## src/rtl/text_typewriter_if.sv

```systemverilog
// Letter-source / renderer bundle for text_typewriter: control pulses, source text and
// revealed text with progress status.
interface text_typewriter_if #(
    parameter int unsigned NUM_LETTERS = 10
);
    logic                     start;
    logic                     skip;
    logic                     startOfFrame;
    logic [5*NUM_LETTERS-1:0] letters_in;
    logic [5*NUM_LETTERS-1:0] letters_out;
    logic [3:0]               visible_count;
    logic                     busy;
    logic                     done;

    modport master (
        output start, skip, startOfFrame, letters_in,
        input  letters_out, visible_count, busy, done
    );

    modport slave (
        input  start, skip, startOfFrame, letters_in,
        output letters_out, visible_count, busy, done
    );
endinterface

```

## src/rtl/text_typewriter.sv

```systemverilog
// Typewriter reveal of a latched letter array, one letter per TICKS_PER_LETTER frames.
// Optional blinking cursor at the next position: define TEXT_TYPEWRITER_CURSOR_BLINK_EN.
module text_typewriter #(
    parameter int unsigned NUM_LETTERS      = 10,
    parameter int unsigned TICKS_PER_LETTER = 8,
    parameter logic [4:0]  BLANK_CODE       = 5'd0,
    parameter logic [4:0]  CURSOR_CODE      = 5'd31
) (
    input logic               clk,
    input logic               reset,
    text_typewriter_if.slave  bus
);

    typedef enum logic [1:0] {StIdle, StTyping, StDone} state_e;

    localparam logic [3:0] NumL    = 4'(NUM_LETTERS);
    localparam logic [7:0] TickMax = 8'(TICKS_PER_LETTER - 1);

    state_e                        state_q, state_d;
    logic [3:0]                    vis_q, vis_d;
    logic [7:0]                    tick_q, tick_d;
    logic [NUM_LETTERS-1:0][4:0]   text_q, text_d;
    logic [NUM_LETTERS-1:0][4:0]   out_q, out_d;
    logic                          busy_q, busy_d;
    logic                          done_q, done_d;
    logic                          cur_blank;
    logic                          adv;

`ifdef TEXT_TYPEWRITER_CURSOR_BLINK_EN
    logic [3:0] cursor_q, cursor_d;

    always_comb begin
        cursor_d = cursor_q;
        if (bus.start) begin
            cursor_d = 4'd0;
        end else if (bus.startOfFrame) begin
            cursor_d = cursor_q + 4'd1;
        end
    end
`endif

    always_comb begin
        cur_blank = 1'b0;
        for (int i = 0; i < int'(NUM_LETTERS); i++) begin
            if (4'(i) == vis_q && text_q[i] == BLANK_CODE) cur_blank = 1'b1;
        end
    end

    always_comb begin
        state_d = state_q;
        vis_d   = vis_q;
        tick_d  = tick_q;
        text_d  = text_q;
        done_d  = 1'b0;
        adv     = 1'b0;
        if (bus.start) begin
            text_d  = bus.letters_in;
            vis_d   = 4'd0;
            tick_d  = 8'd0;
            state_d = StTyping;
        end else if (state_q == StTyping) begin
            if (bus.skip) begin
                vis_d   = NumL;
                state_d = StDone;
                done_d  = 1'b1;
            end else begin
                // Spaces advance immediately; the frame pacer keeps running regardless.
                adv = cur_blank;
                if (bus.startOfFrame) begin
                    if (tick_q >= TickMax) begin
                        tick_d = 8'd0;
                        adv    = 1'b1;
                    end else begin
                        tick_d = tick_q + 8'd1;
                    end
                end
                if (adv) begin
                    if (vis_q >= NumL - 4'd1) begin
                        vis_d   = NumL;
                        state_d = StDone;
                        done_d  = 1'b1;
                    end else begin
                        vis_d = vis_q + 4'd1;
                    end
                end
            end
        end
        busy_d = (state_d == StTyping);
    end

    always_comb begin
        for (int i = 0; i < int'(NUM_LETTERS); i++) begin
            out_d[i] = (4'(i) < vis_q) ? text_q[i] : BLANK_CODE;
`ifdef TEXT_TYPEWRITER_CURSOR_BLINK_EN
            if (state_q == StTyping && 4'(i) == vis_q && cursor_q[3]) out_d[i] = CURSOR_CODE;
`endif
        end
    end

    always_ff @(posedge clk or posedge reset) begin
        if (reset) begin
            state_q <= StIdle;
            vis_q   <= 4'd0;
            tick_q  <= 8'd0;
            text_q  <= {NUM_LETTERS{BLANK_CODE}};
            out_q   <= {NUM_LETTERS{BLANK_CODE}};
            busy_q  <= 1'b0;
            done_q  <= 1'b0;
`ifdef TEXT_TYPEWRITER_CURSOR_BLINK_EN
            cursor_q <= 4'd0;
`endif
        end else begin
            state_q <= state_d;
            vis_q   <= vis_d;
            tick_q  <= tick_d;
            text_q  <= text_d;
            out_q   <= out_d;
            busy_q  <= busy_d;
            done_q  <= done_d;
`ifdef TEXT_TYPEWRITER_CURSOR_BLINK_EN
            cursor_q <= cursor_d;
`endif
        end
    end

    assign bus.letters_out   = out_q;
    assign bus.visible_count = vis_q;
    assign bus.busy          = busy_q;
    assign bus.done          = done_q;

endmodule

```

## src/flat_wrapper.sv

```systemverilog
// flat-port wrapper written by rule: the top's interface ports become plain ports
module text_typewriter_flat 
#(
    parameter int unsigned NUM_LETTERS      = 10,
    parameter int unsigned TICKS_PER_LETTER = 8,
    parameter logic [4:0]  BLANK_CODE       = 5'd0,
    parameter logic [4:0]  CURSOR_CODE      = 5'd31
)
  (clk, reset, bus_start, bus_skip, bus_startOfFrame, bus_letters_in, bus_letters_out, bus_visible_count, bus_busy, bus_done);
  text_typewriter_if #(.NUM_LETTERS(NUM_LETTERS)) bus_i ();
  input logic clk;
  input logic reset;
  input wire logic [$bits(bus_i.start)-1:0] bus_start;
  input wire logic [$bits(bus_i.skip)-1:0] bus_skip;
  input wire logic [$bits(bus_i.startOfFrame)-1:0] bus_startOfFrame;
  input wire logic [$bits(bus_i.letters_in)-1:0] bus_letters_in;
  output wire logic [$bits(bus_i.letters_out)-1:0] bus_letters_out;
  output wire logic [$bits(bus_i.visible_count)-1:0] bus_visible_count;
  output wire logic [$bits(bus_i.busy)-1:0] bus_busy;
  output wire logic [$bits(bus_i.done)-1:0] bus_done;
  assign bus_i.start = bus_start;
  assign bus_i.skip = bus_skip;
  assign bus_i.startOfFrame = bus_startOfFrame;
  assign bus_i.letters_in = bus_letters_in;
  assign bus_letters_out = bus_i.letters_out;
  assign bus_visible_count = bus_i.visible_count;
  assign bus_busy = bus_i.busy;
  assign bus_done = bus_i.done;
  text_typewriter #(.NUM_LETTERS(NUM_LETTERS), .TICKS_PER_LETTER(TICKS_PER_LETTER), .BLANK_CODE(BLANK_CODE), .CURSOR_CODE(CURSOR_CODE)) u_core (.clk(clk), .reset(reset), .bus(bus_i));
endmodule
```

## config.mk

```make
export PLATFORM = asap7
export DESIGN_NAME = text_typewriter_flat
export DESIGN_NICKNAME = d
export VERILOG_FILES = /design/src/rtl/text_typewriter_if.sv /design/src/rtl/text_typewriter.sv /design/src/flat_wrapper.sv
export SDC_FILE = /design/constraint.sdc
export NUM_CORES = 1
export LEC_CHECK = 0
export ABC_AREA = 1
export BUFFER_PORTS_ARGS = -buffer_cell BUFx2_ASAP7_75t_R
export CORE_MARGIN = 2.5
export CORE_UTILIZATION = 47
export CORNER = BC
export DETAILED_ROUTE_END_ITERATION = 8
export HOLD_SLACK_MARGIN = 5.0
export PLACE_DENSITY = 0.71
export RECOVER_POWER = 100
export SLEW_MARGIN = 20
export SYNTH_ARGS = -nofsm -noshare
export SYNTH_HDL_FRONTEND = slang
export SYNTH_SLANG_ARGS = --single-unit
```

## constraint.sdc

```tcl
# times in ps, capacitances in fF
create_clock -name clk -period 290 [get_ports clk]
set_input_delay 58 -clock clk [delete_from_list [all_inputs] [get_ports clk]]
set_output_delay 58 -clock clk [all_outputs]
set_load 1 [all_outputs]
```

# [Yosys cells after proc, flatten, opt, wreduce, memory -nomap -nowiden]
# Index checks and enable logic that the tools add are counted.
# Widths: inputs -> output; s select.
[totals] ff_bits=116 inputBits=55 output_inout_bits=56
[op_classes] addsub=2 magnitude_cmp=12 eq_ne=12 mux=45 reduce_logical=26
[ops] operator="$logic_not 5->1" count=10
[ops] operator="$mux 5" count=10
[ops] operator="$mux 8" count=5
[ops] operator="$mux 1" count=20
[ops] operator="$mux 4" count=5
[ops] operator="$eq 3x4->1 const A" count=4
[ops] operator="$lt 3x4->1 const A" count=4
[ops] operator="$logic_and 1x1->1" count=10
[ops] operator="$mux 2" count=5
[ops] operator="$add 8x1->8 const B" count=1
[ops] operator="$eq 2x4->1 const A" count=2
[ops] operator="$eq 4x4->1 const A" count=2
[ops] operator="$ge 8x3->1 const B" count=1
[ops] operator="$lt 1x4->1 const A" count=2
[ops] operator="$lt 2x4->1 const A" count=2
[ops] operator="$lt 4x4->1 const A" count=2
[ops] operator="$add 4x1->4 const B" count=1
[ops] operator="$eq 1x4->1 const A" count=1
[ops] operator="$eq 2x1->1 const B" count=2
[ops] operator="$ge 4x4->1 const B" count=1
[ops] operator="$logic_not 4->1" count=1
[ops] operator="$reduce_bool 2->1" count=2
[ops] operator="$reduce_and 3->1" count=1
[ops] operator="$reduce_bool 3->1" count=1
[ops] operator="other kinds (2)" count=2

# [Logic depth before layout (Yosys ltp)]
# Gate-level depths: netlist of the first run.
[logic_depth] ltp_word=22 depth_mapped=11 mapped_depth_nobuf=10

# [Worst setup path before layout of the first run]
# No wires, ideal clock.
[synth_timing] path_type="register to register" startpoint="register u_core.vis_q[3], in the netlist u_core.bus.visible_count[3]" endpoint="register u_core.busy_q, in the netlist u_core.bus.busy" setup_ps=15.0 arrival_ps=193.9 required_ps=275.0 path_slack_ps=81.2 path_stages_with_launch=11 n_path_buf=1 synth_period_minus_slack_ps=208.8 path_cell_list="DFFASRHQNx1 > BUFx12f > NAND2x2 > NOR2x2 > NAND3x2 > NAND2x2 > NOR2x2 > NAND2x2 > OAI21x1 > OAI21x1 > NOR2x2"
[synth_between] elab_chain_len=22
[synth_lines] item="start, declared" line="text_typewriter.sv:20" text="logic [3:0] vis_q, vis_d;"
[synth_lines] item="start signal, assigned" line="text_typewriter.sv:114" text="vis_q <= vis_d;"
[synth_lines] item="$logic_not 4->1" line="text_typewriter.sv:45" text="if (4'(i) == vis_q && text_q[i] == BLANK_CODE) cur_blank = 1'b1;"
[synth_lines] item="$logic_and 1x1->1" line="text_typewriter.sv:45"
[synth_lines] item="$mux 1 (10 in series)" line="text_typewriter.sv:45"
[synth_lines] item="$mux 1" line="text_typewriter.sv:70" text="if (tick_q >= TickMax) begin"
[synth_lines] item="$mux 1" line="text_typewriter.sv:69" text="if (bus.startOfFrame) begin"
[synth_lines] item="$mux 1" line="text_typewriter.sv:62" text="if (bus.skip) begin"
[synth_lines] item="$mux 1" line="text_typewriter.sv:61" text="end else if (state_q == StTyping) begin"
[synth_lines] item="$mux 1" line="text_typewriter.sv:56" text="if (bus.start) begin"
[synth_lines] item="$mux 2 (*)" line="text_typewriter.sv:77" text="if (adv) begin"
[synth_lines] item="$mux 2 (*)" line="text_typewriter.sv:62"
[synth_lines] item="$mux 2 (*)" line="text_typewriter.sv:61"
[synth_lines] item="$mux 2 (*)" line="text_typewriter.sv:56"
[synth_lines] item="via u_core.state_d[1]" line="text_typewriter.sv:19" text="state_e state_q, state_d;"
[synth_lines] item="$eq 2x1->1 (*)" line="text_typewriter.sv:88" text="busy_d = (state_d == StTyping);"
[synth_lines] item="via u_core.busy_d" line="text_typewriter.sv:24" text="logic busy_q, busy_d;"
[synth_lines] item="end signal, assigned" line="text_typewriter.sv:118" text="busy_q <= busy_d;"
[synth_lines] item="end, declared" line="text_typewriter.sv:24"
# The timed path passes the listed nets; every way through them passes the cells marked *. The select of a mux whose other input is x is not followed.
# A chain may end at the register's enable or synchronous reset.

# [Worst setup path after layout of the first run]
[layout_timing] startpoint="register u_core.vis_q[2], in the netlist u_core.bus.visible_count[2]" endpoint="register u_core.busy_q, in the netlist u_core.bus.busy"
# The elaborated chain is that of the path after synthesis.

==> impl_summary.log, run 1 <==
[metrics] type of the tightest min-delay check: in2reg
[metrics] count of buffers from port buffering: 110
[metrics] leakage power: 0.0368 µW
[metrics] placed wire-length estimate after detailed placement: 1150 µm
[metrics] worst hold start: bus_letters_in[41]
[metrics] final estimated routing congestion in global placement: 0.563
[metrics] origin of the critical flop-to-flop path: u_core.bus.visible_count[2]
[metrics] kind of end point of the critical path: flip-flop
[metrics] antenna viol nets, final: 0
[metrics] sequential cell area fraction in the yosys report: 57.2%
[metrics] register cell area after layout: 42.1 µm²
[metrics] wire per inst: 1.78 µm
[metrics] unrepaired setup endpoints after global routing: false
[metrics] crit path kind: reg2reg
[metrics] Post-Syn Area per Cell: 0.150 µm²
[metrics] deepest level of the CTS H-tree: 3
[metrics] Via Count: 4523
[metrics] cells traversed along the worst timing path: NAND2x1 > NOR2x2 > NAND3x2 > NAND2x2 > NOR2x2 > NAND2x1 > OAI21x1 > OAI21x1 > NOR2x2
[metrics] library cell used as clock root buffer: BUFx4_ASAP7_75t_R
[metrics] R2R depth: 9
[metrics] Filler Cell Count: 838
[metrics] TritonCTS clock tree: built
[metrics] Antenna Cells: 0
[metrics] Slew Limit Headroom: 27.7%
[metrics] cell family with most CP delay: simple AND/OR/NAND/NOR gates
[metrics] Netlist cell types: 27
[metrics] number of top-level pins: 111
[metrics] Initial Utilization: 48.6%
[metrics] cells resized by post-CTS repair: 0
[metrics] DP Cell Count: 788
[metrics] area of the multi-input gates: 25.9 µm²
[metrics] Initial DRT Pass Iterations: 4
[metrics] Final Net Count: 764
[metrics] Core Box Area: 152 µm²
[metrics] IR Drop Worst-Case VDD: 3790 µV
[metrics] FF-to-FF setup slack: 28 ps
[metrics] destination of the worst register-to-register timing path: u_core.bus.busy
[metrics] achievable clock frequency: 3820 MHz
[metrics] via/cell ratio: 5.63
[metrics] final period utilization: 90.3%
[metrics] clock buffer depth: 2
[metrics] final hold viol count: 0
[metrics] vertical extent of the die: 17.5 µm
[metrics] Clk pin slew, worst setup/hold paths: 25 ps
[metrics] status: finished, final reports clean
[metrics] register bit total from synthesis: 111
[metrics] slowest cell on the critical path: DFFASRHQNx1_ASAP7_75t_R
[metrics] total global-route track usage: 5.77%
[metrics] routed wire length: 1430 µm
[metrics] post-layout instance count excluding filler cells: 804
[metrics] largest driver fanout on the critical path: 6
[metrics] final global-route overflow total: 0
[metrics] prevailing post-synth register cell: DFFASRHQNx1_ASAP7_75t_R
[metrics] placement row count: 45
[metrics] clk sink count: 111
[metrics] CP peak stage delay: 69 ps
[metrics] Synth Cell Area: 73.6 µm²
[metrics] number of buffers inserted for hold repair after clock tree synthesis: 0
[metrics] violation count after the first detailed-routing iteration: 141
[metrics] number of instances on the worst hold path: 2
[metrics] die footprint: 307 µm²
[metrics] fraction of final layout cells with drive strength greater than 1: 23.0%
[metrics] remaining routing DRC violations: 0
[metrics] via count of the first global-routing pass: 4424
[metrics] transition time at the pin with the least slew margin: 231 ps
[metrics] most numerous cell on the critical path: NOR2x2_ASAP7_75t_R
[metrics] width of the die: 17.5 µm
[metrics] P&R area growth vs syn: 21.5%
[metrics] number of maximum-capacitance violations: 0
[metrics] CTS Buf Count: 9
[metrics] clock period minus final worst setup slack: 262 ps
[metrics] kind of start point of the critical path: flip-flop
[metrics] count of synthesis-stage warnings from yosys: 1
[metrics] post-placement setup slack: 49.9 ps
[metrics] max-slew violations: 0
[metrics] Power Density: 12500 nW/µm²
[metrics] Post-CTS Setup Inserts: 0
[metrics] Crit path buffers/inverters: 0
[metrics] crit path DAT: 304 ps
[metrics] endpoint of the worst hold-timing path: u_core.text_q[41]
[metrics] Total Negative Setup Slacks: 0 ps
[metrics] global-route wire length before repair: 2220 µm
[metrics] worst clock skew on the final layout: 5.68 ps
[metrics] maximum number of pins on one net before global-route repair: 64
[metrics] Cells after Synth: 490
[metrics] async set-reset flop share out of synthesis: 100%
[metrics] final number of setup-violating endpoints: 0
[metrics] endpoint required time on the critical path: 332 ps
[metrics] final setup slack of the worst path: 28.2 ps
[metrics] latest clock arrival within the worst-skew pair: 53 ps
[cells in the mapped netlist, types with 2 or more instances]
library cell | instances | area, µm²
AND2x2_ASAP7_75t_R | 20 | 1.75
AND3x1_ASAP7_75t_R | 9 | 0.787
AO21x1_ASAP7_75t_R | 54 | 4.72
AOI21x1_ASAP7_75t_R | 5 | 0.583
BUFx2_ASAP7_75t_R | 13 | 0.948
BUFx3_ASAP7_75t_R | 2 | 0.175
DFFASRHQNx1_ASAP7_75t_R | 111 | 42.1
INVx1_ASAP7_75t_R | 82 | 3.59
INVx2_ASAP7_75t_R | 2 | 0.117
NAND2x1_ASAP7_75t_R | 29 | 2.54
NAND2x2_ASAP7_75t_R | 4 | 0.583
NAND3x1_ASAP7_75t_R | 10 | 1.60
NOR2x1_ASAP7_75t_R | 121 | 10.6
NOR2x2_ASAP7_75t_R | 5 | 0.729
OA21x2_ASAP7_75t_R | 3 | 0.306
OAI21x1_ASAP7_75t_R | 8 | 0.933
OR4x1_ASAP7_75t_R | 2 | 0.204
[area by class of cell]
type	count	area share (%)
flip-flops and latches	111	47.0
clock inverters	5	0.489
clock buffers	11	1.55
multi-input cells	274	28.9
well taps	90	2.93
repair buffers	115	9.37
inverters	87	4.27
tie cells	111	5.43
[where the power goes]
group	switching (µW)	internal, µW
sequential	47.9	478
combinational	162	108
clock	194	133
[flip-flops by register name, indices dropped and copies added (netlist names)]
signal and cells:
u_core.bus.busy 1, u_core.bus.done 1, u_core.bus.letters_out 50, u_core.bus.visible_count 4
u_core.state_q 2, u_core.text_q 50, u_core.tick_q 3
[per-stage QoR]
stage | hold WS, ps | instance area, µm² | util, % | total power, µW
global placement | 40.9 | 88.1 | 58.1 | 813
global route | 10.2 | 89.4 | 59.0 | 1160
floorplan | 39.4 | 78.4 | - | 748
CTS | 13.6 | 89.9 | 59.3 | 1140
detailed placement | 41.4 | 88.1 | 58.1 | 817
finish | 14.0 | 89.4 | 59.0 | 1120
[cells in the final DEF (no fill, tap or decap), types with 2 or more instances in the layout]
cell type and instances:
BUFx12_ASAP7_75t_R 2, NAND2x1_ASAP7_75t_R 31, AOI21x1_ASAP7_75t_R 5, INVx5_ASAP7_75t_R 2
AND3x1_ASAP7_75t_R 9, NOR2x2_ASAP7_75t_R 5, TIEHIx1_ASAP7_75t_R 111, INVx3_ASAP7_75t_R 2
OA21x2_ASAP7_75t_R 3, NOR2x1_ASAP7_75t_R 121, OAI21x1_ASAP7_75t_R 8, OR4x1_ASAP7_75t_R 2
DFFASRHQNx1_ASAP7_75t_R 111, BUFx2_ASAP7_75t_R 115, BUFx4_ASAP7_75t_R 9, NAND2x2_ASAP7_75t_R 2
AND2x2_ASAP7_75t_R 20, AO21x1_ASAP7_75t_R 54, INVx1_ASAP7_75t_R 86, NAND3x1_ASAP7_75t_R 10
[logic make-up (layout without fill, tap and decap cells)]
group,Yosys count,after routing,synth area share (%)
flops,111,111,57.2
simple gates,204,204,26.4
other cells,1,111,0.0594
compound gates,70,70,8.90
buf+inv,104,218,7.47
[metal layers]
metal	share of wire (%)	GRT usage, %	routed length [µm]	up-vias
M7	0	0	0	-
M4	11	3.60	162	77
M1	-	-	-	1792
M2	35	11.1	504	2441
M5	7.5	2.77	107	6
M6	0	0	0	4
M3	46	11.0	660	203
[worst max-delay path by stage]
stage                                 from         endpoint  cells past startpoint
3_3_place_gp   u_core.bus.visible_count[2]  u_core.bus.busy                      9
6_report       u_core.bus.visible_count[2]  u_core.bus.busy                      9
4_1_cts        u_core.bus.visible_count[2]  u_core.bus.busy                      9
5_1_grt        u_core.bus.visible_count[2]  u_core.bus.busy                      9
3_5_place_dp   u_core.bus.visible_count[2]  u_core.bus.busy                      9
2_1_floorplan                        reset  u_core.bus.busy                      1
Note: power is estimated with default switching activity, not from simulation.
==> inputs of run 2 (changes only) <==
--- a/config.mk
+++ b/config.mk
@@ -5,7 +5,7 @@
 export SDC_FILE = /design/constraint.sdc
 export NUM_CORES = 1
 export LEC_CHECK = 0
-export ABC_AREA = 1
+export ABC_AREA = 0
 export BUFFER_PORTS_ARGS = -buffer_cell BUFx2_ASAP7_75t_R
 export CORE_MARGIN = 2.5
 export CORE_UTILIZATION = 47
==> constraint.sdc (replaced) <==
# times in ps, capacitances in fF
create_clock -name clk -period 280 [get_ports clk]
set_input_delay 56 -clock clk [delete_from_list [all_inputs] [get_ports clk]]
set_output_delay 56 -clock clk [all_outputs]
set_load 1 [all_outputs]
==> run 2 against run 1 <==
Wire length up 1.5%. Total power shrank 3.5%. Synthesized cell count decreased by 14%. Via count is 4.6% lower. Worst hold slack improved by 3.0 ps. Maximum frequency down 0.56%. Die area is 5.3% lower. Largest power group unchanged. Clock-buffer cell count is 3 higher. Global-route usage grew 0.48 points. Sequential cell count stayed put. Sequential power rose by 2%. Utilization rose by 1.4 points.
==> impl_summary.log, run 2 <==
[metrics] achievable clock frequency: 3800 MHz (-0.56%)
[metrics] count of buffers from port buffering: 110 (unchanged)
[metrics] Initial Utilization: 49.0% (+0.41 points)
[metrics] final hold viol count: 0 (unchanged)
[metrics] largest cells by area after synthesis: DFFASRHQNx1_ASAP7_75t_R (62%), OA21x2_ASAP7_75t_R (8.4%), NAND2x1_ASAP7_75t_R (7.1%)
[metrics] Netlist cell types: 24 (-11%)
[metrics] sequential cell area fraction in the yosys report: 61.7% (+4.6 points)
[metrics] kind of end point of the critical path: flip-flop
[metrics] Synth top cells by count: DFFASRHQNx1_ASAP7_75t_R (111), INVx1_ASAP7_75t_R (61), OA21x2_ASAP7_75t_R (56)
[metrics] Initial DRT Pass Iterations: 4 (unchanged)
[metrics] status: finished, final reports clean
[metrics] via count of the first global-routing pass: 4170 (-5.7%)
[metrics] Antenna Cells: 0 (unchanged)
[metrics] Final Net Count: 694 (-9.2%)
[metrics] Slew Limit Headroom: 23.2% (-4.4 points)
[metrics] post-route worst hold slack: 17.0 ps (+2.98 ps)
[metrics] endpoint required time on the critical path: 327 ps (-5 ps)
[metrics] Cells after Synth: 422 (-14%)
[metrics] maximum number of pins on one net before global-route repair: 70 (+9.4%)
[metrics] leakage power: 0.0357 µW (-2.9%)
[metrics] fraction of final layout cells with drive strength greater than 1: 31.6% (+8.6 points)
[metrics] final number of setup-violating endpoints: 0 (unchanged)
[metrics] CTS Buf Count: 9 (unchanged)
[metrics] number of maximum-capacitance violations: 0 (unchanged)
[metrics] clock period minus final worst setup slack: 263 ps (+1.48 ps)
[metrics] transition time at the pin with the least slew margin: 246 ps (+14.2 ps)
[metrics] final global-route overflow total: 0 (unchanged)
[metrics] Synth Cell Area: 68.1 µm² (-7.4%)
[metrics] clk sink count: 111 (unchanged)
[metrics] async set-reset flop share out of synthesis: 100% (unchanged)
[metrics] number of top-level pins: 111 (unchanged)
[metrics] R2R depth: 7 (-2)
[metrics] fraction of post-synthesis cell area in the top cell type by area: 61.7% (+4.6 points)
[metrics] register bit total from synthesis: 111 (unchanged)
[metrics] remaining routing DRC violations: 0 (unchanged)
[metrics] max-slew violations: 0 (unchanged)
[metrics] worst hold start: bus_letters_in[38]
[metrics] crit path DAT: 310 ps (+6 ps)
[metrics] final estimated routing congestion in global placement: 0.585 (+3.9%)
[metrics] most frequent cell after synthesis: DFFASRHQNx1_ASAP7_75t_R
[metrics] antenna viol nets, final: 0 (unchanged)
[metrics] total global-route track usage: 6.25% (+0.48 points)
[metrics] Total Negative Setup Slacks: 0 ps (unchanged)
[metrics] unrepaired setup endpoints after global routing: false
[metrics] vertical extent of the die: 17.0 µm (-2.7%)
[metrics] violation count after the first detailed-routing iteration: 158 (+12%)
[metrics] kind of start point of the critical path: flip-flop
[metrics] deepest level of the CTS H-tree: 3 (unchanged)
[metrics] Post-CTS Setup Inserts: 0 (unchanged)
[metrics] FF-to-FF setup slack: 17 ps (-11 ps)
[metrics] highest-count cells in the layout ignoring fill and taps: BUFx2_ASAP7_75t_R (116), DFFASRHQNx1_ASAP7_75t_R (111), TIEHIx1_ASAP7_75t_R (111)
[metrics] final period utilization: 94.0% (+3.8 points)
[metrics] largest area contributor in the synthesized netlist: DFFASRHQNx1_ASAP7_75t_R
[metrics] cells resized by post-CTS repair: 0 (unchanged)
[metrics] endpoint of the worst hold-timing path: u_core.text_q[38]
[metrics] via/cell ratio: 5.92 (+5.2%)
[metrics] type of the tightest min-delay check: in2reg
[metrics] largest driver fanout on the critical path: 9 (+3)
[metrics] die footprint: 290 µm² (-5.3%)
[metrics] placed wire-length estimate after detailed placement: 1160 µm (+1.0%)
[metrics] number of buffers inserted for hold repair after clock tree synthesis: 0 (unchanged)
[metrics] placement row count: 43 (-4.4%)
[metrics] Power Density: 12900 nW/µm² (+2.7%)
[metrics] width of the die: 17.0 µm (-2.7%)
[metrics] TritonCTS clock tree: built
[metrics] worst clock skew on the final layout: 3.54 ps (-2.14 ps)
[metrics] clock buffer depth: 2 (unchanged)
[metrics] Via Count: 4315 (-4.6%)
[metrics] latest clock arrival within the worst-skew pair: 50 ps (-3 ps)
[metrics] most common cell after layout, fill and taps aside: BUFx2_ASAP7_75t_R
[metrics] Post-Syn Area per Cell: 0.161 µm² (+7.5%)
[metrics] library cell used as clock root buffer: BUFx4_ASAP7_75t_R
[metrics] destination of the worst register-to-register timing path: u_core.bus.visible_count[3]
[metrics] Core Box Area: 139 µm² (-8.2%)
[metrics] count of synthesis-stage warnings from yosys: 1 (unchanged)
[metrics] P&R area growth vs syn: 23.3%
[metrics] origin of the critical flop-to-flop path: u_core.bus.visible_count[0]
[metrics] prevailing post-synth register cell: DFFASRHQNx1_ASAP7_75t_R
[metrics] Clk pin slew, worst setup/hold paths: 22 ps (-3 ps)
[metrics] wire per inst: 1.99 µm (+12%)
[metrics] routed wire length: 1450 µm (+1.5%)
[metrics] crit path kind: reg2reg
[metrics] global-route wire length before repair: 2260 µm (+1.6%)
[metrics] number of instances on the worst hold path: 2 (unchanged)
[metrics] IR Drop Worst-Case VDD: 4650 µV (+23%)
[run 2: changes by cell type after synthesis, sizes merged, moves of 5 or more]
cell / previous run / this run
AND2: 20 / 10
AND4: 1 / 17
AND5: 0 / 5
AO21: 54 / 6
INV: 87 / 65
NAND2: 33 / 55
NAND3: 11 / 0
NOR2: 126 / 53
OA21: 3 / 56
OAI21: 8 / 2
[run 2: area by class of cell]
type	count	area, µm²
fillers	793	55.2
flip-flops and latches	111	42.1
multi-input cells	224	21.2
repair buffers	117	8.54
tie cells	111	4.86
inverters	65	2.84
well taps	86	2.51
clock buffers	14	1.91
clock inverters	1	0.0875
[run 2: power by group]
group,total (µW),internal (µW),switching [µW]
clock network,357,175,182
logic,191,87.8,103
registers,534,493,41.5
total,1080,756,327
[run 2: metal layers]
| layer | GRT usage [%] | vias up | routed length (µm) |
|---|---|---|---|
| M2 | 11.9 | 2324 | 472 |
| M3 | 11.7 | 270 | 675 |
| M7 | 0 | - | 0 |
| M5 | 3.20 | 0 | 105 |
| M4 | 4.17 | 80 | 200 |
| M1 | - | 1641 | - |
| M6 | 0 | 0 | 0 |
[run 2: worst max-delay path, cell delays in order, from the launching register on]
cell                     delay [ps]
DFFASRHQNx1_ASAP7_75t_R          68
AND2x2_ASAP7_75t_R               32
AND5x1_ASAP7_75t_R               21
AND4x1_ASAP7_75t_R               14
OR4x1_ASAP7_75t_R                27
OR4x1_ASAP7_75t_R                43
OA211x2_ASAP7_75t_R              38
OA21x2_ASAP7_75t_R               17
[run 2: cells by family after synthesis]
family	synth area share, %
xor+xnor	0.235
compound gates	10.4
other cells	0.0642
flops	61.7
simple gates	20.7
buf+inv	6.93
[run 2: worst max path at each step]
stage / from / to / slack [ps] / cells past startpoint
after global placement: u_core.bus.visible_count[0] / u_core.bus.visible_count[3] / 30 / 7
after floorplan: reset / u_core.bus.busy / 19 / 1
after global routing: u_core.bus.visible_count[0] / u_core.bus.visible_count[3] / 10 / 7
after CTS: u_core.bus.visible_count[0] / u_core.bus.visible_count[3] / 19 / 7
final: u_core.bus.visible_count[0] / u_core.bus.visible_count[3] / 17 / 7
after detailed placement: u_core.bus.visible_count[0] / u_core.bus.visible_count[3] / 23 / 7
[run 2: stage by stage]
stage	cell area [µm²]	worst slack [ps]	total power, µW	std cells	utilization, %
after floorplan	73.0	19.0	687	532	-
after global placement	82.5	29.5	741	714	59.3
after detailed placement	82.5	22.7	743	714	59.3
after CTS	84.5	19.4	1090	729	60.7
after global routing	84.0	10.3	1120	729	60.4
final	84.0	16.7	1080	729	60.4
==> inputs of run 3 (changes only) <==
--- a/config.mk
+++ b/config.mk
@@ -11,9 +11,11 @@
 export CORE_UTILIZATION = 47
 export CORNER = BC
 export DETAILED_ROUTE_END_ITERATION = 8
+export GPL_ROUTABILITY_DRIVEN = 1
 export HOLD_SLACK_MARGIN = 5.0
 export PLACE_DENSITY = 0.71
 export RECOVER_POWER = 100
+export REMOVE_ABC_BUFFERS = 1
 export SLEW_MARGIN = 20
 export SYNTH_ARGS = -nofsm -noshare
 export SYNTH_HDL_FRONTEND = slang
==> run 3 against run 2 <==
Largest power group unchanged. Final cell count increased by 0.69%. Clock skew up 0.66 ps. Sequential cell count unchanged. Cell area hardly changed. Critical path type unchanged. Combinational power is essentially flat.
==> impl_summary.log, run 3 (same netlist as run 2, synthesis figures left out) <==
[metrics] IR Drop Worst-Case VDD: 4450 µV (-4.4%)
[metrics] Initial DRT Pass Iterations: 4 (unchanged)
[metrics] destination of the worst register-to-register timing path: u_core.bus.visible_count[3]
[metrics] transition time at the pin with the least slew margin: 164 ps (-81.2 ps)
[metrics] library cell used as clock root buffer: BUFx4_ASAP7_75t_R
[metrics] DP Cell Count: 718 (+0.56%)
[metrics] TritonCTS clock tree: built
[metrics] CTS Buf Count: 9 (unchanged)
[metrics] deepest level of the CTS H-tree: 3 (unchanged)
[metrics] via/cell ratio: 5.91 (-0.13%)
[metrics] number of instances on the worst hold path: 2 (unchanged)
[metrics] number of top-level pins: 111 (unchanged)
[metrics] Post-CTS Setup Inserts: 0 (unchanged)
[metrics] antenna viol nets, final: 0 (unchanged)
[metrics] clock buffer depth: 2 (unchanged)
[metrics] clock period minus final worst setup slack: 263 ps (-0.0814 ps)
[metrics] final hold viol count: 0 (unchanged)
[metrics] achievable clock frequency: 3800 MHz (about the same)
[metrics] via count of the first global-routing pass: 4218 (+1.2%)
[metrics] area of the multi-input gates: 21.1 µm² (-0.28%)
[metrics] count of buffers from port buffering: 110 (unchanged)
[metrics] origin of the critical flop-to-flop path: u_core.bus.visible_count[1]
[metrics] P&R area growth vs syn: 23.2% (about the same)
[metrics] crit path kind: reg2reg
[metrics] routed wire length: 1460 µm (+0.28%)
[metrics] most common cell after layout, fill and taps aside: BUFx2_ASAP7_75t_R
[metrics] total global-route track usage: 6.22% (-0.031 points)
[metrics] Core Box Area: 139 µm² (unchanged)
[metrics] FF-to-FF setup slack: 17 ps (about the same)
[metrics] endpoint of the worst hold-timing path: u_core.text_q[39]
[metrics] Filler Cell Count: 780 (-1.6%)
[metrics] crit path DAT: 310 ps (about the same)
[metrics] width of the die: 17.0 µm (unchanged)
[metrics] highest-count cells in the layout ignoring fill and taps: BUFx2_ASAP7_75t_R (121), DFFASRHQNx1_ASAP7_75t_R (111), TIEHIx1_ASAP7_75t_R (111)
[metrics] clk sink count: 111 (unchanged)
[metrics] endpoint required time on the critical path: 327 ps (about the same)
[metrics] remaining routing DRC violations: 0 (unchanged)
[metrics] violation count after the first detailed-routing iteration: 64 (-59%)
[metrics] wire per inst: 1.99 µm (-0.41%)
[metrics] type of the tightest min-delay check: in2reg
[metrics] kind of start point of the critical path: flip-flop
[metrics] Post-Place Cell Area: 82.8 µm² (+0.35%)
[metrics] Initial Utilization: 49.0% (unchanged)
[metrics] kind of end point of the critical path: flip-flop
[metrics] R2R depth: 7 (unchanged)
[metrics] Final Core Density: 60.3% (about the same)
[metrics] Slew Limit Headroom: 48.6% (+25 points)
[metrics] final period utilization: 94.0% (about the same)
[metrics] number of maximum-capacitance violations: 0 (unchanged)
[metrics] vertical extent of the die: 17.0 µm (unchanged)
[metrics] die footprint: 290 µm² (unchanged)
[metrics] placed wire-length estimate after detailed placement: 1180 µm (+2.1%)
[metrics] Via Count: 4339 (+0.56%)
[metrics] status: finished, final reports clean
[metrics] Final Net Count: 698 (+0.58%)
[metrics] post-route worst hold slack: 15.4 ps (-1.62 ps)
[metrics] maximum number of pins on one net before global-route repair: 49 (-30%)
[metrics] number of buffers inserted for hold repair after clock tree synthesis: 0 (unchanged)
[metrics] final estimated routing congestion in global placement: 0.591 (+0.91%)
[metrics] post-layout instance count excluding filler cells: 734 (+0.69%)
[metrics] placement row count: 43 (unchanged)
[metrics] cells resized by post-CTS repair: 0 (unchanged)
[metrics] Layout Cell Area excl Fill: 84.0 µm² (about the same)
[metrics] final global-route overflow total: 0 (unchanged)
[metrics] Power Density: 12400 nW/µm² (-3.5%)
[metrics] Clk pin slew, worst setup/hold paths: 24 ps (+2 ps)
[metrics] global-route wire length before repair: 2240 µm (-0.84%)
[metrics] final number of setup-violating endpoints: 0 (unchanged)
[metrics] unrepaired setup endpoints after global routing: false
[metrics] Total Negative Setup Slacks: 0 ps (unchanged)
[metrics] max-slew violations: 0 (unchanged)
[metrics] worst hold start: bus_letters_in[39]
[metrics] latest clock arrival within the worst-skew pair: 51 ps (about the same)
[metrics] leakage power: 0.0355 µW (-0.71%)
[metrics] register cell area after layout: 42.1 µm² (unchanged)
[metrics] largest driver fanout on the critical path: 9 (unchanged)
[metrics] worst clock skew on the final layout: 4.20 ps (+0.662 ps)
[metrics] Antenna Cells: 0 (unchanged)
[metrics] fraction of final layout cells with drive strength greater than 1: 32.3% (+0.68 points)
[run 3: cell count changes in the layout (fill, tap and decap cells not counted), sizes merged]
cell,change
BUF,+2
INV,+3
[run 3: critical path, stage by stage, from the launching register on]
cell and delay (ps):
DFFASRHQNx1_ASAP7_75t_R 65, AND2x2_ASAP7_75t_R 28, AND2x2_ASAP7_75t_R 24, AND3x1_ASAP7_75t_R 17
OR4x1_ASAP7_75t_R 27, OR4x1_ASAP7_75t_R 42, OA211x2_ASAP7_75t_R 37, OA21x2_ASAP7_75t_R 17
[run 3: metrics by stage]
| stage | power, µW | setup WS (ps) |
|---|---|---|
| 4_1_cts | 1050 | 25.2 |
| 6_report | 1040 | 16.8 |
| 5_1_grt | 1080 | 14.2 |
| 2_1_floorplan | 688 | -117 |
| 3_3_place_gp | 742 | 33.1 |
| 3_5_place_dp | 745 | 29.8 |
[run 3: metal layers]
metal  routed length (µm)  GRT usage (%)  vias to the layer above  share of wire [%]
M3                    697           12.5                      241                 48
M6                      0              0                        0                  0
M1                      -              -                     1650                  -
M2                    468           11.3                     2379                 32
M7                      0              0                        -                  0
M4                    203           4.50                       69                 14
M5                     87           2.37                        0                6.0
[run 3: worst max-delay path by stage]
stage,startpoint,endpoint,slack (ps)
6_report,u_core.bus.visible_count[1],u_core.bus.visible_count[3],17
5_1_grt,u_core.bus.visible_count[1],u_core.bus.visible_count[3],14
4_1_cts,u_core.bus.visible_count[1],u_core.bus.visible_count[3],25
3_5_place_dp,u_core.bus.visible_count[1],u_core.bus.visible_count[3],30
3_3_place_gp,u_core.bus.visible_count[1],u_core.bus.visible_count[3],33
2_1_floorplan,bus_start,u_core.bus.visible_count[0],-117
[run 3: cell type report]
| cell class | instances | area share [%] |
|---|---|---|
| Timing Repair Buffer | 121 | 10.5 |
| Multi-Input combinational cell | 224 | 25.2 |
| Inverter | 65 | 3.40 |
| Tie cell | 111 | 5.78 |
| Sequential cell | 111 | 50.1 |
| Clock buffer | 12 | 1.60 |
| Tap cell | 86 | 2.99 |
| Clock inverter | 4 | 0.417 |
[run 3: where the power goes]
part           internal [µW]  switching, µW  total (µW)
Combinational           87.4            104         192
Sequential               492           41.2         534
Clock                    124            195         319
Total                    703            341        1040
